<file path="src/rtl/click_pkg.sv">
// rtl/click_pkg.sv - shared types for the click demux slice
package click_pkg;

  // One bit of 2-phase handshake signalling
  typedef logic phase_t;

  // Demux controller states
  typedef enum logic {
    IDLE     = 1'b0,
    WAIT_ACK = 1'b1
  } state_t;

endpackage

</file>
<file path="src/rtl/click_demux_2_if.sv">
// rtl/click_demux_2_if.sv - 2-phase click channel interfaces (with and without data)
interface ifc_click #(
  parameter int DATA_WIDTH = 8
);
  logic                  req;
  logic                  ack;
  logic [DATA_WIDTH-1:0] data;

  modport in  (input req, input data, output ack);
  modport out (output req, output data, input ack);
endinterface

interface ifc_click_nodata;
  logic req;
  logic ack;

  modport in  (input req, output ack);
  modport out (output req, input ack);
endinterface

</file>
<file path="src/rtl/click_sync2.sv">
// rtl/click_sync2.sv - 1-bit two-flop synchronizer with configurable reset value
module click_sync2
  import click_pkg::*;
#(
  parameter phase_t RST_VAL = 1'b0
) (
  input  logic   clk,
  input  logic   rst,
  input  phase_t d,
  output phase_t q
);

  phase_t s1;
  phase_t s2;

  // Two-stage capture; both stages start at the channel's initial phase
  always_ff @(posedge clk) begin
    if (rst) begin
      s1 <= RST_VAL;
      s2 <= RST_VAL;
    end else begin
      s1 <= d;
      s2 <= s1;
    end
  end

  assign q = s2;

endmodule

</file>
<file path="src/rtl/click_demux_2.sv">
// rtl/click_demux_2.sv - 2-phase click demux, one input token routed to outB or outC; CLICK_DEMUX_SYNC_EN adds input synchronizers
module click_demux_2
  import click_pkg::*;
#(
  parameter int     DATA_WIDTH     = 8,
  parameter phase_t PHASE_INIT_A   = 1'b0,
  parameter phase_t PHASE_INIT_B   = 1'b0,
  parameter phase_t PHASE_INIT_C   = 1'b0,
  parameter phase_t PHASE_INIT_SEL = 1'b0
) (
  input  logic            clk,
  input  logic            rst,
  ifc_click.in            inA,
  ifc_click_nodata.in     sel,
  input  logic            sel_data,
  ifc_click.out           outB,
  ifc_click.out           outC
);

  // Handshake inputs as seen by the controller (raw or synchronized)
  phase_t a_req_s;
  phase_t sel_req_s;
  phase_t b_ack_s;
  phase_t c_ack_s;

`ifdef CLICK_DEMUX_SYNC_EN
  click_sync2 #(.RST_VAL(PHASE_INIT_A))   u_sync_a   (.clk(clk), .rst(rst), .d(inA.req),  .q(a_req_s));
  click_sync2 #(.RST_VAL(PHASE_INIT_SEL)) u_sync_sel (.clk(clk), .rst(rst), .d(sel.req),  .q(sel_req_s));
  click_sync2 #(.RST_VAL(PHASE_INIT_B))   u_sync_b   (.clk(clk), .rst(rst), .d(outB.ack), .q(b_ack_s));
  click_sync2 #(.RST_VAL(PHASE_INIT_C))   u_sync_c   (.clk(clk), .rst(rst), .d(outC.ack), .q(c_ack_s));
`else
  assign a_req_s   = inA.req;
  assign sel_req_s = sel.req;
  assign b_ack_s   = outB.ack;
  assign c_ack_s   = outC.ack;
`endif

  state_t                state_q, state_n;
  phase_t                a_ack_q, a_ack_n;
  phase_t                sel_ack_q, sel_ack_n;
  phase_t                b_req_q, b_req_n;
  phase_t                c_req_q, c_req_n;
  logic [DATA_WIDTH-1:0] data_q, data_n;
  logic                  route_q, route_n;

  logic a_pending;
  logic sel_pending;
  logic out_done;

  assign a_pending   = (a_req_s != a_ack_q);
  assign sel_pending = (sel_req_s != sel_ack_q);
  // Only the output chosen for the current token can complete it
  assign out_done    = route_q ? (b_ack_s == b_req_q) : (c_ack_s == c_req_q);

  // State and phase registers
  always_ff @(posedge clk) begin
    if (rst) begin
      state_q   <= IDLE;
      a_ack_q   <= PHASE_INIT_A;
      sel_ack_q <= PHASE_INIT_SEL;
      b_req_q   <= PHASE_INIT_B;
      c_req_q   <= PHASE_INIT_C;
      data_q    <= '0;
      route_q   <= 1'b0;
    end else begin
      state_q   <= state_n;
      a_ack_q   <= a_ack_n;
      sel_ack_q <= sel_ack_n;
      b_req_q   <= b_req_n;
      c_req_q   <= c_req_n;
      data_q    <= data_n;
      route_q   <= route_n;
    end
  end

  // Join both input tokens, fire one output, then ack both inputs when it returns
  always_comb begin
    state_n   = state_q;
    a_ack_n   = a_ack_q;
    sel_ack_n = sel_ack_q;
    b_req_n   = b_req_q;
    c_req_n   = c_req_q;
    data_n    = data_q;
    route_n   = route_q;
    case (state_q)
      IDLE: begin
        if (a_pending && sel_pending) begin
          data_n  = inA.data;
          route_n = sel_data;
          if (sel_data) begin
            b_req_n = ~b_req_q;
          end else begin
            c_req_n = ~c_req_q;
          end
          state_n = WAIT_ACK;
        end
      end
      WAIT_ACK: begin
        if (out_done) begin
          a_ack_n   = ~a_ack_q;
          sel_ack_n = ~sel_ack_q;
          state_n   = IDLE;
        end
      end
      default: state_n = IDLE;
    endcase
  end

  assign inA.ack   = a_ack_q;
  assign sel.ack   = sel_ack_q;
  assign outB.req  = b_req_q;
  assign outC.req  = c_req_q;
  assign outB.data = data_q;
  assign outC.data = data_q;

endmodule

</file>
<file path="src/flat_wrapper.sv">
// flat-port wrapper written by rule: the top's interface ports become plain ports
module click_demux_2_flat import click_pkg::*;
#(
  parameter int     DATA_WIDTH     = 8,
  parameter phase_t PHASE_INIT_A   = 1'b0,
  parameter phase_t PHASE_INIT_B   = 1'b0,
  parameter phase_t PHASE_INIT_C   = 1'b0,
  parameter phase_t PHASE_INIT_SEL = 1'b0
)
  (clk, rst, sel_data, inA_req, inA_data, inA_ack, sel_req, sel_ack, outB_req, outB_data, outB_ack, outC_req, outC_data, outC_ack);
  ifc_click #(.DATA_WIDTH(DATA_WIDTH)) inA_i ();
  ifc_click_nodata sel_i ();
  ifc_click #(.DATA_WIDTH(DATA_WIDTH)) outB_i ();
  ifc_click #(.DATA_WIDTH(DATA_WIDTH)) outC_i ();
  input  logic clk;
  input  logic rst;
  input  logic sel_data;
  input wire logic [$bits(inA_i.req)-1:0] inA_req;
  input wire logic [$bits(inA_i.data)-1:0] inA_data;
  output wire logic [$bits(inA_i.ack)-1:0] inA_ack;
  input wire logic [$bits(sel_i.req)-1:0] sel_req;
  output wire logic [$bits(sel_i.ack)-1:0] sel_ack;
  output wire logic [$bits(outB_i.req)-1:0] outB_req;
  output wire logic [$bits(outB_i.data)-1:0] outB_data;
  input wire logic [$bits(outB_i.ack)-1:0] outB_ack;
  output wire logic [$bits(outC_i.req)-1:0] outC_req;
  output wire logic [$bits(outC_i.data)-1:0] outC_data;
  input wire logic [$bits(outC_i.ack)-1:0] outC_ack;
  assign inA_i.req = inA_req;
  assign inA_i.data = inA_data;
  assign inA_ack = inA_i.ack;
  assign sel_i.req = sel_req;
  assign sel_ack = sel_i.ack;
  assign outB_req = outB_i.req;
  assign outB_data = outB_i.data;
  assign outB_i.ack = outB_ack;
  assign outC_req = outC_i.req;
  assign outC_data = outC_i.data;
  assign outC_i.ack = outC_ack;
  click_demux_2 #(.DATA_WIDTH(DATA_WIDTH), .PHASE_INIT_A(PHASE_INIT_A), .PHASE_INIT_B(PHASE_INIT_B), .PHASE_INIT_C(PHASE_INIT_C), .PHASE_INIT_SEL(PHASE_INIT_SEL)) u_core (.clk(clk), .rst(rst), .inA(inA_i), .sel(sel_i), .sel_data(sel_data), .outB(outB_i), .outC(outC_i));
endmodule
</file>
<file path="config.mk">
export PLATFORM = ihp-sg13g2
export DESIGN_NAME = click_demux_2_flat
export DESIGN_NICKNAME = d
export VERILOG_FILES = /design/src/rtl/click_pkg.sv /design/src/rtl/click_demux_2_if.sv /design/src/rtl/click_sync2.sv /design/src/rtl/click_demux_2.sv /design/src/flat_wrapper.sv
export SDC_FILE = /design/constraint.sdc
export NUM_CORES = 1
export LEC_CHECK = 0
export BUFFER_PORTS_ARGS = -buffer_cell sg13g2_buf_2
export CORE_AREA = 20 20 83 86
export DETAILED_ROUTE_END_ITERATION = 8
export DIE_AREA = 0 0 103 106
export PLACE_DENSITY = 0.61
export SLEW_MARGIN = 30
export SYNTH_ARGS = -nofsm -noshare
export SYNTH_HDL_FRONTEND = slang
export SYNTH_HIERARCHICAL = 1
export SYNTH_SLANG_ARGS = --single-unit
</file>
<file path="constraint.sdc">
create_clock -name clk -period 2 [get_ports clk]
set_input_delay 0.4 -clock clk [delete_from_list [all_inputs] [get_ports clk]]
set_output_delay 0.4 -clock clk [all_outputs]
set_load 0.03 [all_outputs]
</file>
==> summary by stage, run 1 <==
GRT
The number of global-route vias before repair is 598. The first global-routing pass estimated 3960 µm of wire. The initial antenna violation count is 0.

Global routing finished with a remaining overflow of 0. Across every metal layer, demand over resource in global routing totals 3.48%. The pin count of the biggest net entering global routing is 9.

Final layout
The net count of the finished layout is 140. The layout cell share with drive strength beyond 1 is 31.7%. The number of antenna diodes in the final layout is 0.

The multi-input combinational cells in the finished layout cover a total of 613 µm². Fill cells in the final layout number 226. The post-synthesis to final-layout area growth is 27.3%. Across the whole layout, storage elements account for 686 µm². Cells fill 47.1% of the core in the end.

Clocking
The H-tree depth is 1. The number of CTS-inserted buffers is 3. The clock passes through at most 2 buffers. The count of hold-fix buffers inserted at cts is 0. Clock-pin slew was measured on the worst setup and hold paths at 0.08 ns.

The count of cells resized by post-cts repair is 0. The clock latency on the worst-skew pair is 0.18 ns. Clock tree synthesis selected as its root buffer the cell buf_2. The CTS tree is built. The number of setup buffers added after CTS is 0. The tree built by TritonCTS fans out to 14 sinks.

Logic synthesis
Yosys attributes the largest share of cell area to dfrbpq_1 (49%), mux2_1 (16%), nor2b_1 (14%), buf_1 (5.7%), xnor2_1 (4.2%). The count of mapped cells out of synthesis is 80. In this run, distinct cell masters in the synthesized netlist total 18. The synthesized design devotes to its leading area cell type 49.1% of total area. The share of the Yosys chip area taken by registers is 49.1%. The post-synthesis area per instance is 17.5 µm². The synthesized netlist occupies a cell area of 0.00140 mm². dfrbpq_1 takes more of the synthesized area than any other cell.

The synthesized design contains 14 register bits. The total of warnings raised by yosys is 4.

STA
The shortest period the worst path allows is 1.11 ns. The count of endpoints failing hold in the final timing report was 0. The final setup violation count is 0. The ratio of final minimum period to clock period is 55.6%.

Headroom to the max-slew limit came out at 91.2%. The max-fanout violation count was 0. The setup total negative slack is 0 ns.

Setup repair after global routing left no endpoint under its margin. Derived from the worst setup path, the maximum achievable clock frequency is 0.899 GHz. The final-report max-slew violation count is 0. The worst setup skew after layout is 0.000775 ns. At the pin with the least slew margin, the transition time is 0.220 ns.

Pwr
The switching share of total power is 23.4%. The leakage power of the design is 134 nW. In this run the power density over the cells is 390 mW/mm². The peak supply drop is 1960 µV. The portion of total power attributed to sequential cells is 62.8%. Combinational logic is responsible for 24.8% of the overall power.

The part of the total power dissipated in the clock network is 12.4%. For this design the total switching power over the nets is 162 µW. The internal power summed over all cells is 531 µW.

Routing
In the final routing, the length of wire on Metal2 measures 1580 µm. The detailed router finished its first iteration with 30 violations. The total number of vias is 566. The number of antenna-violating nets in the routed design is 0. In the routed layout, each cell is associated on average with a via count of 4.60. In the detailed route, the total length drawn on Metal4 is 1 µm. The first-pass iteration count of the detailed router is 3.

The average wire per standard cell is 21.6 µm. The post-route DRC violation count is 0. The detailed-route wire length is 2650 µm. The routed length on Metal3 is 1070 µm. The uppermost signal routing layer after detailed routing is Metal4.

Floorplan
The number of tapcells is 0. The count of pins on the block boundary is 35. The die covers 0.0109 mm².

The effective utilization at floorplan is 37.0%. The die outline height is 106 µm. From left edge to right edge, the die measures 103 µm.

The total area inside the core boundary comes to 0.00377 mm². The initialized floorplan defines 16 standard-cell rows.

Worst setup path
The type of the worst setup path is in -> reg. STA classifies the critical path startpoint as an input port. At the worst endpoint, the required time is 2.07 ns.

For the worst setup path, the data arrival time is 1.18 ns. STA classifies the critical path endpoint as a flip-flop. Measured in cells, the most critical reg-to-reg path has a length of 4. Along the worst path, the maximum fanout reaches 8.

Placed design
After legalization and detailed placement, the total HPWL measured 2250 µm. The congestion estimate from routability-driven global placement came to 0.505. The number of input and output port buffers inserted is 34.

Worst hold path
In this run the worst hold path is classified as reg -> reg. Counting instances, the worst hold path has a depth of 2.

Job
Across the run, the number of max-cap violations was 0.

Status
The run finished with clean final reports.
==> kinds of logic after synthesis <==
logic type                count (synthesis)  synth area share (%)
buffers and inverters                    13                  6.49
DFF                                      14                  49.1
other                                     1                 0.519
xor gates and xnor gates                  4                  4.16
muxes                                    12                  15.6
and+or+nand+nor                          33                  22.1
AOI/OAI and AO/OA                         3                  2.08
==> sequential cells by signal, summed over array words and instances, names as in the netlist <==
| signal | count |
|---|---|
| u_core/outC.req | 1 |
| u_core/state_q | 1 |
| u_core/sel.ack | 1 |
| u_core/route_q | 1 |
| u_core/inA.ack | 1 |
| u_core/outB.data | 8 |
| u_core/outB.req | 1 |
==> metal layers <==
| metal | up-vias | GRT usage, % |
|---|---|---|
| Metal5 | - | 0 |
| Metal4 | 0 | 0 |
| Metal3 | 2 | 4.84 |
| Metal2 | 229 | 9.84 |
| Metal1 | 335 | - |
==> critical path, stage by stage <==
cell	delay, ns
buf_2	0.06
xnor2_1	0.16
nor3_2	0.13
buf_1	0.23
mux2_1	0.21
==> cells in the final DEF (no fill, tap or decap) <==
cell / netlist / final
a22oi_1: 1 / 1
and2_1: 1 / 1
and3_1: 1 / 1
buf_1: 11 / 3
buf_2: 0 / 38
dfrbpq_1: 14 / 14
inv_1: 2 / 2
mux2_1: 12 / 12
nand2_1: 1 / 1
nand2b_1: 1 / 1
nor2_1: 4 / 4
nor2b_1: 21 / 21
nor3_1: 1 / 1
nor3_2: 1 / 1
nor4_1: 1 / 1
o21ai_1: 2 / 2
or4_1: 1 / 1
tiehi: 1 / 14
xnor2_1: 4 / 4
==> final cells by class <==
type | instances | share of cell area, %
sequential | 14 | 38.6
clock buffer | 3 | 1.53
inverter | 2 | 0.612
multi-input combinational | 52 | 34.5
tie | 14 | 5.71
timing repair buffer | 38 | 19.1
==> metrics by stage <==
stage          cells  hold WS, ns  cell area (µm²)  setup WS, ns  total power [mW]
2_1_floorplan     93        0.281             1490         0.828             0.567
3_3_place_gp     120        0.302             1750         0.696             0.617
3_5_place_dp     120        0.304             1750         0.683             0.619
4_1_cts          123        0.327             1780         0.879             0.702
5_1_grt          123        0.351             1780         0.822             0.726
6_report         123        0.321             1780         0.887             0.694
==> Yosys cell counts (all sizes together) <==
cell type and instances:
dfrbpq 14, tiehi 1, and3 1, o21ai 2, nand2b 1, and2 1
buf 11, nor2b 21, or4 1, nor2 4, nand2 1, a22oi 1
nor3 2, mux2 12, inv 2, xnor2 4, nor4 1
==> power by group through the flow <==
| stage | clock network, mW | registers [mW] | logic [mW] |
|---|---|---|---|
| 2_1_floorplan | 0 | 0.465 | 0.101 |
| 3_3_place_gp | 0 | 0.444 | 0.173 |
| 3_5_place_dp | 0 | 0.445 | 0.174 |
| 6_report | 0.0861 | 0.436 | 0.172 |
| 4_1_cts | 0.0917 | 0.435 | 0.175 |
| 5_1_grt | 0.104 | 0.437 | 0.184 |
==> final timing paths <==
kind                               to  slack [ns]            from
setup / recovery  u_core/outB.data[5]        0.89         sel_req
hold / removal         u_core/route_q        0.32  u_core/route_q
setup reg to reg  u_core/outB.data[5]        0.92  u_core/sel.ack
hold reg to reg        u_core/route_q        0.32  u_core/route_q
(Power assumes the default switching activity.)
==> run 2, diff against run 1 <==
==> constraint.sdc (replaced) <==
create_clock -name clk -period 1.1 [get_ports clk]
set_input_delay 0.22 -clock clk [delete_from_list [all_inputs] [get_ports clk]]
set_output_delay 0.22 -clock clk [all_outputs]
set_load 0.03 [all_outputs]
==> run 2 against run 1 <==
  * Sequential power is 81% higher
  * Critical path depth fell by 1
  * Largest power group unchanged
  * Clock skew is 0.0050 ns higher
  * Final cell count rose by 2.4%
  * Combinational power is 88% higher
  * Setup slack lost 0.72 ns
  * Flip-flop and latch count did not move
  * Sequential share of layout area fell by 0.58 points
==> summary by stage, run 2 (synthesis gave the netlist of run 1 again) <==
Pwr
The worst-case IR drop observed on VDD is 4910 µV. The cell area power density is 704 mW/mm². In this run the static leakage power is 131 nW.

Worst setup path
The number of cells traversed by the worst register-to-register path is 4. For this run, the slowest stage of the critical path takes 0.23 ns. The worst setup path is launched from a flip-flop.

The number of stages on the worst setup path is 4. Walking the worst path, the cells encountered are xnor2_1 -> buf_1 -> nor3_1 -> mux2_1. The critical register-to-register path endpoint is u_core/outB.req.

The largest individual stage delay along the critical path comes from the cell dfrbpq_1. The setup check on the worst reg-to-reg path leaves a slack of 0.17 ns. The largest delay contributor family on the critical path is flip-flops. In this run the critical register-to-register path is launched from u_core/inA.ack. The number of buffer and inverter stages on the critical path is 1. The launching element of the worst setup path is u_core/inA.ack.

Along the worst path, the maximum fanout reaches 4. In this run the worst setup path terminates at u_core/outB.req. At the worst endpoint, the required time is 1.17 ns. STA classifies the critical path endpoint as a flip-flop. The type of the worst setup path is reg -> reg. At the worst endpoint, the arrival time is 1.00 ns.

Job
The count of max-cap constraint violations is 0.

Clocking
In this run the clock root is driven by a buf_2. The number of buffers inserted to repair setup after CTS is 0. The number of CTS-inserted buffers is 3. For this design, the CTS-stage hold fixing added 0 buffers. In this run the number of H-tree levels came out at 1. The number of clock sinks is 14. In this run, post-CTS repair resized a total of 0 instances.

The clock-pin slew reported for the worst setup and hold paths after clock tree synthesis is 0.08 ns. TritonCTS built the clock tree. In this run the deepest clock path goes through 2 buffers. The clock latency on the worst-skew pair is 0.18 ns.

STA
The maximum operating frequency is 1.07 GHz. The max-slew headroom at the worst pin is 92.8%. The setup total negative slack is 0 ns. Setup repair after global routing left no endpoint under its margin.

The final setup violation count is 0. The actual transition at the worst max-transition pin is 0.181 ns. The count of endpoints failing hold in the final timing report is 0.

The smallest clock period supported by the final layout is computed as 0.932 ns. The ratio of final minimum period to clock period is 84.7%. The worst setup skew after layout is 0.00575 ns.

The worst hold slack after final layout is 0.290 ns. The final-report max-slew violation count is 0. The max-fanout violation count is 0.

GRT
The initial antenna violation count is 0. Entering global routing, the biggest net connects 9 pins. The number of global-route vias before repair was 624. The first-pass GRT wire length is 4070 µm. For this run, the total global-route usage over all layers was measured as 3.55%.

The total overflow left after global routing is 0.

Routing
Before antenna repair, the detailed router went through 4 iterations. The detail route stage leaves a number of antenna-violating nets equal to 0. The average wire per standard cell is 21.2 µm. Summed over all layers, the routed wires come to 2670 µm.

The post-route DRC violation count is 0. Using the TritonRoute via totals, the vias-per-cell ratio works out to 4.62. The number of DRC markers in iteration 0 is 18.

Across all layers, the routed design uses 582 vias.

Floorplan
The effective utilization at floorplan is 37.0%. The die is 103 µm wide. Pin placement for this block handled 35 I/O pins.

In this run the standard cell core region covers 0.00377 mm². The die is 106 µm tall. For this floorplan the total number of well-tap instances is 0. The full die area is 0.0109 mm². The floorplan has 16 rows.

Placed design
The congestion estimate from routability-driven global placement came to 0.506. Port buffering added 34 buffers. The HPWL after detailed placement is 2230 µm.

Status
The flow ran to the end, and the final reports show no timing, DRC or antenna violations.

Final layout
In the final layout, the share of cells above drive strength 1 is 31.0%. Leaving out fill and tap cells, the most frequent cells in the layout are buf_2 (37), nor2b_1 (21), dfrbpq_1 (14), tiehi (14), mux2_1 (12). The net count reported at finish is 143.

0 antenna diodes ended up in the layout. Leaving out fill and tap cells, the most frequent cell in the layout is buf_2. From synthesis to final layout, the design area changed by 29.2%. The register with the most flip-flops in the layout has 8 of them. Measured on the finished design, the core utilization comes to 47.8%.

Worst hold path
The type of the most critical hold path is in -> reg.
[run 2: worst min-delay path by stage]
stage                         from                   to  slack [ns]  cells past startpoint
floorplan           u_core/route_q       u_core/route_q        0.28                      2
global placement    u_core/route_q       u_core/route_q        0.30                      2
detailed placement  u_core/route_q       u_core/route_q        0.30                      2
CTS                    inA_data[6]  u_core/outB.data[6]        0.28                      3
global route           inA_data[6]  u_core/outB.data[6]        0.28                      3
finish                 inA_data[1]  u_core/outB.data[1]        0.29                      3
[run 2: area by class of cell]
cell class              instances  area [µm²]
multi-input cells              52         613
inverters                       2        10.9
tie cells                      14         102
fillers                       237        1970
repair buffers                 41         367
clock buffers                   3        27.2
flip-flops and latches         14         686
[run 2: per-layer routing]
| metal | GRT usage (%) | routed length (µm) | part of all wire [%] |
|---|---|---|---|
| Metal3 | 5.20 | 1090 | 41 |
| Metal4 | 0 | 7 | 0.26 |
| Metal2 | 9.70 | 1570 | 59 |
| Metal5 | 0 | 0 | 0 |
[run 2: per-stage QoR]
step                std cells  worst slack (ns)  total power, mW  area [µm²]
finish                    126             0.168             1.27        1810
global route              126            0.0737             1.32        1810
CTS                       126             0.167             1.29        1810
detailed placement        123             0.116             1.14        1780
global placement          123             0.126             1.13        1780
floorplan                  93            0.0158             1.03        1490
[run 2: power breakdown]
| part | internal (mW) | switching (mW) | total, mW |
|---|---|---|---|
| clock | 0.0551 | 0.101 | 0.156 |
| combinational | 0.159 | 0.165 | 0.323 |
| sequential | 0.760 | 0.0310 | 0.791 |
[run 2: worst reg2reg max path: cells and delay by family, from the launching register on]
kind / cells / stage delay [ns]
flip-flops: 1 / 0.23
multiplexers: 1 / 0.19
XOR/XNOR: 1 / 0.14
AND/OR/NAND/NOR: 1 / 0.15
buffers and inverters: 1 / 0.11
==> run 3, diff against run 2 <==
--- a/config.mk
+++ b/config.mk
@@ -9,7 +9,7 @@
 export CORE_AREA = 20 20 83 86
 export DETAILED_ROUTE_END_ITERATION = 8
 export DIE_AREA = 0 0 103 106
-export PLACE_DENSITY = 0.61
+export PLACE_DENSITY = 0.63
 export SLEW_MARGIN = 30
 export SYNTH_ARGS = -nofsm -noshare
 export SYNTH_HDL_FRONTEND = slang
==> constraint.sdc (replaced) <==
create_clock -name clk -period 0.8 [get_ports clk]
set_input_delay 0.16 -clock clk [delete_from_list [all_inputs] [get_ports clk]]
set_output_delay 0.16 -clock clk [all_outputs]
set_load 0.03 [all_outputs]
==> run 3 against run 2 <==
  * The run now ends with negative setup slack unresolved
  * Flip-flop and latch count stayed put
  * Routed wire length up 4.5%
  * Count of clock-buffer cells in the layout is 1 higher
  * Maximum frequency rose by 5.2%
  * Final cell count grew 7.9%
  * Non-clock buffer count grew 9
  * Clock skew decreased by 0.0025 ns
  * Sequential power grew 38%
  * Largest cell class unchanged
==> summary by stage, run 3 (synthesis gave the netlist of run 1 again) <==
GRT
In the global route stage, Metal3 resource usage came out at 4.51%. In the global route stage, overall resource usage came out at 3.63%. Entering global routing, the biggest net connects 9 pins. Global routing used 0% of the available Metal4 tracks. The most crowded layer after global routing is Metal2. For this run, global-route usage on Metal2 was measured as 11.0%. The final global-route overflow total is 0. The first global-routing pass estimated 4150 µm of wire.

The initial antenna violation count was 0. The number of global-route vias before repair was 613.

Final layout
After the last flow step, the layout net total stands at 152. In the layout the commonest cells are buf_2 (42), nor2b_1 (21), tiehi (14), mux2_1 (12), buf_1 (10). The number of filler instances in the final layout is 241.

The layout cell share with drive strength beyond 1 is 38.2%. The register area is 695 µm². The number of antenna diodes in the final layout is 0. The library cell used most frequently in the layout, excluding fill and tap cells, is buf_2. The register with the most flip-flops in the layout has 8 of them.

Once layout is done, the placed cells without fillers occupy 0.00194 mm². The area of the multi-input gates is 631 µm². The post-synthesis to final-layout area growth is 38.8%.

Pwr
The peak supply drop is 4330 µV. The leakage power of the design is 120 nW. The cell area power density is 947 mW/mm².

Worst setup path
STA classifies the critical path startpoint as a flip-flop. The launching element of the worst setup path is u_core/sel.ack. Counting cells, the worst reg-to-reg path comes to 5. The most frequent cell on the critical path is buf_2. STA puts the critical path data arrival time at 0.94 ns.

On the worst path, the slowest cell contributes a delay of 0.21 ns. The number of buffer and inverter stages on the critical path is 2. The startpoint identified for the worst register-to-register timing path is u_core/sel.ack. The kind of end point of the critical path is a flip-flop. The slowest stage of the critical path belongs to the cell dfrbpq_2. The number of stages on the worst setup path is 5.

The worst setup path is of the reg -> reg kind. The required time of the worst setup path is 0.86 ns. Among cell families on the critical path, the largest total delay comes from buffers and inverters.

In this run the worst path has a maximum fanout of 3. Walking the worst path, the cells encountered are xnor2_1 -> buf_2 -> buf_2 -> or4_1 -> o21ai_1.

Placed design
The placed instances occupy a cell area of 0.00184 mm². The final weighted congestion in routability-driven placement is 0.510. Port buffering added 34 buffers. The half-perimeter wire length after detailed placement is 2260 µm.

Clocking
The CTS tree is built. The number of CTS-inserted buffers is 3. Clock tree synthesis found a total of 14 sinks. The clock-pin slew reported for the worst setup and hold paths after clock tree synthesis is 0.08 ns. Counting along the longest clock path gives a buffer depth of 2. Buffers inserted to repair hold after CTS numbered 0.

The H-tree depth is 1. The CTS root buffer is buf_2. Clock latency on the worst-skew pair, taken at its later pin, is 0.18 ns.

STA
The worst path in the final design needs a cycle of 0.886 ns, including I/O delays and setup. The maximum operating frequency is 1.13 GHz. Setup repair after global routing could not meet its margin everywhere.

The final setup violation count is 12. Hold timing on the final database bottoms out at a slack of 0.224 ns. The ratio of final minimum period to clock period is 111%. The count of endpoints failing hold in the final timing report is 0. For the final routed database, the setup TNS stands at -0.609 ns. The final-report max-slew violation count was 0. The max-fanout violation count is 0.

Measured against its own limit, the worst slew margin works out to 94.2%. On the final layout, the worst clock skew is 0.00328 ns. The final critical-path setup slack is -0.0857 ns. For the pin with the worst max-slew slack, the measured transition is 0.145 ns.

Worst hold path
The cell count of the worst hold path is 3. The startpoint identified for the worst hold timing path is rst. The type of the most critical hold path is in -> reg.

Floorplan
Across the placement rows, the number of tap cells is 0. During I/O placement, the number of pins put on the boundary was 35. Measured along the x axis, the die boundary spans 103 µm. The die is 106 µm tall. The effective utilization at floorplan is 37.0%. The die covers 0.0109 mm².

In this run the core area contains 16 standard-cell rows. The core region area is 0.00377 mm².

Job
The count of max-cap constraint violations is 0.

Status
The flow ran to the end, but the final reports show violations. The checks that failed: negative setup slack.

Routing
The post-route DRC violation count is 0. The routed design uses 1010 µm of Metal3 wire. The average wire per standard cell is 20.5 µm.

The number of antenna-violating nets in the routed design is 0. For this run, the detailed router's first-pass iteration total came to 4. The routed design has 2790 µm of wire. The number of vias per cell after detailed routing is 4.43. The total number of vias is 602.

The number of DRC markers in iteration 0 is 25. The detailed router put a total of 1760 µm of wire on Metal2. The routed wire length on Metal4 is 15 µm.
run 3: changes by cell type in the layout (fill, tap and decap cells not counted), moves of 2 or more:
cell      before  now
buf_2         37   42
dfrbpq_1      14    9
dfrbpq_2       0    5
buf_1          6   10
buf_8          0    2
run 3: final cells by class:
| cell class | count | share of cell area [%] |
|---|---|---|
| clock buffer | 4 | 1.78 |
| inverter | 2 | 0.561 |
| sequential | 14 | 35.8 |
| tie | 14 | 5.24 |
| multi-input combinational | 52 | 32.6 |
| timing repair buffer | 50 | 24.0 |
run 3: through the flow:
stage / instances / total power [mW] / utilization, % / worst slack [ns]
2_1_floorplan: 93 / 1.42 / - / -0.214
3_3_place_gp: 129 / 1.59 / 48.8 / -0.0915
3_5_place_dp: 129 / 1.60 / 48.8 / -0.116
4_1_cts: 135 / 1.83 / 50.8 / -0.0574
5_1_grt: 136 / 1.90 / 51.4 / -0.105
6_report: 136 / 1.84 / 51.4 / -0.0857
run 3: repair_timing:
item                       CTS  global route
pin swaps                    5             5
setup endpoints to repair   14            15
setup buffers                2             1
resized for setup            5             3
run 3: worst register-to-register path, stage by stage, from the launching register on:
cell and delay (ns):
dfrbpq_2 0.21, xnor2_1 0.13, buf_2 0.13, buf_2 0.09, or4_1 0.18, o21ai_1 0.04
run 3: where the power goes:
| part | total [mW] | internal (mW) | switching, mW |
|---|---|---|---|
| Combinational | 0.521 | 0.263 | 0.258 |
| Clock | 0.231 | 0.0895 | 0.141 |
| Sequential | 1.09 | 1.05 | 0.0344 |
| Total | 1.84 | 1.40 | 0.433 |
run 3: routing by layer:
metal   vias up  part of all wire (%)
Metal5        -                     0
Metal4        0                  0.54
Metal1      364                     -
Metal2      234                    63
Metal3        4                    36
run 3: worst paths after layout:
path	endpoint	slack [ns]
min	u_core/route_q	0.22
max	u_core/route_q	-0.09
max reg2reg	u_core/route_q	-0.09
min reg2reg	u_core/route_q	0.32
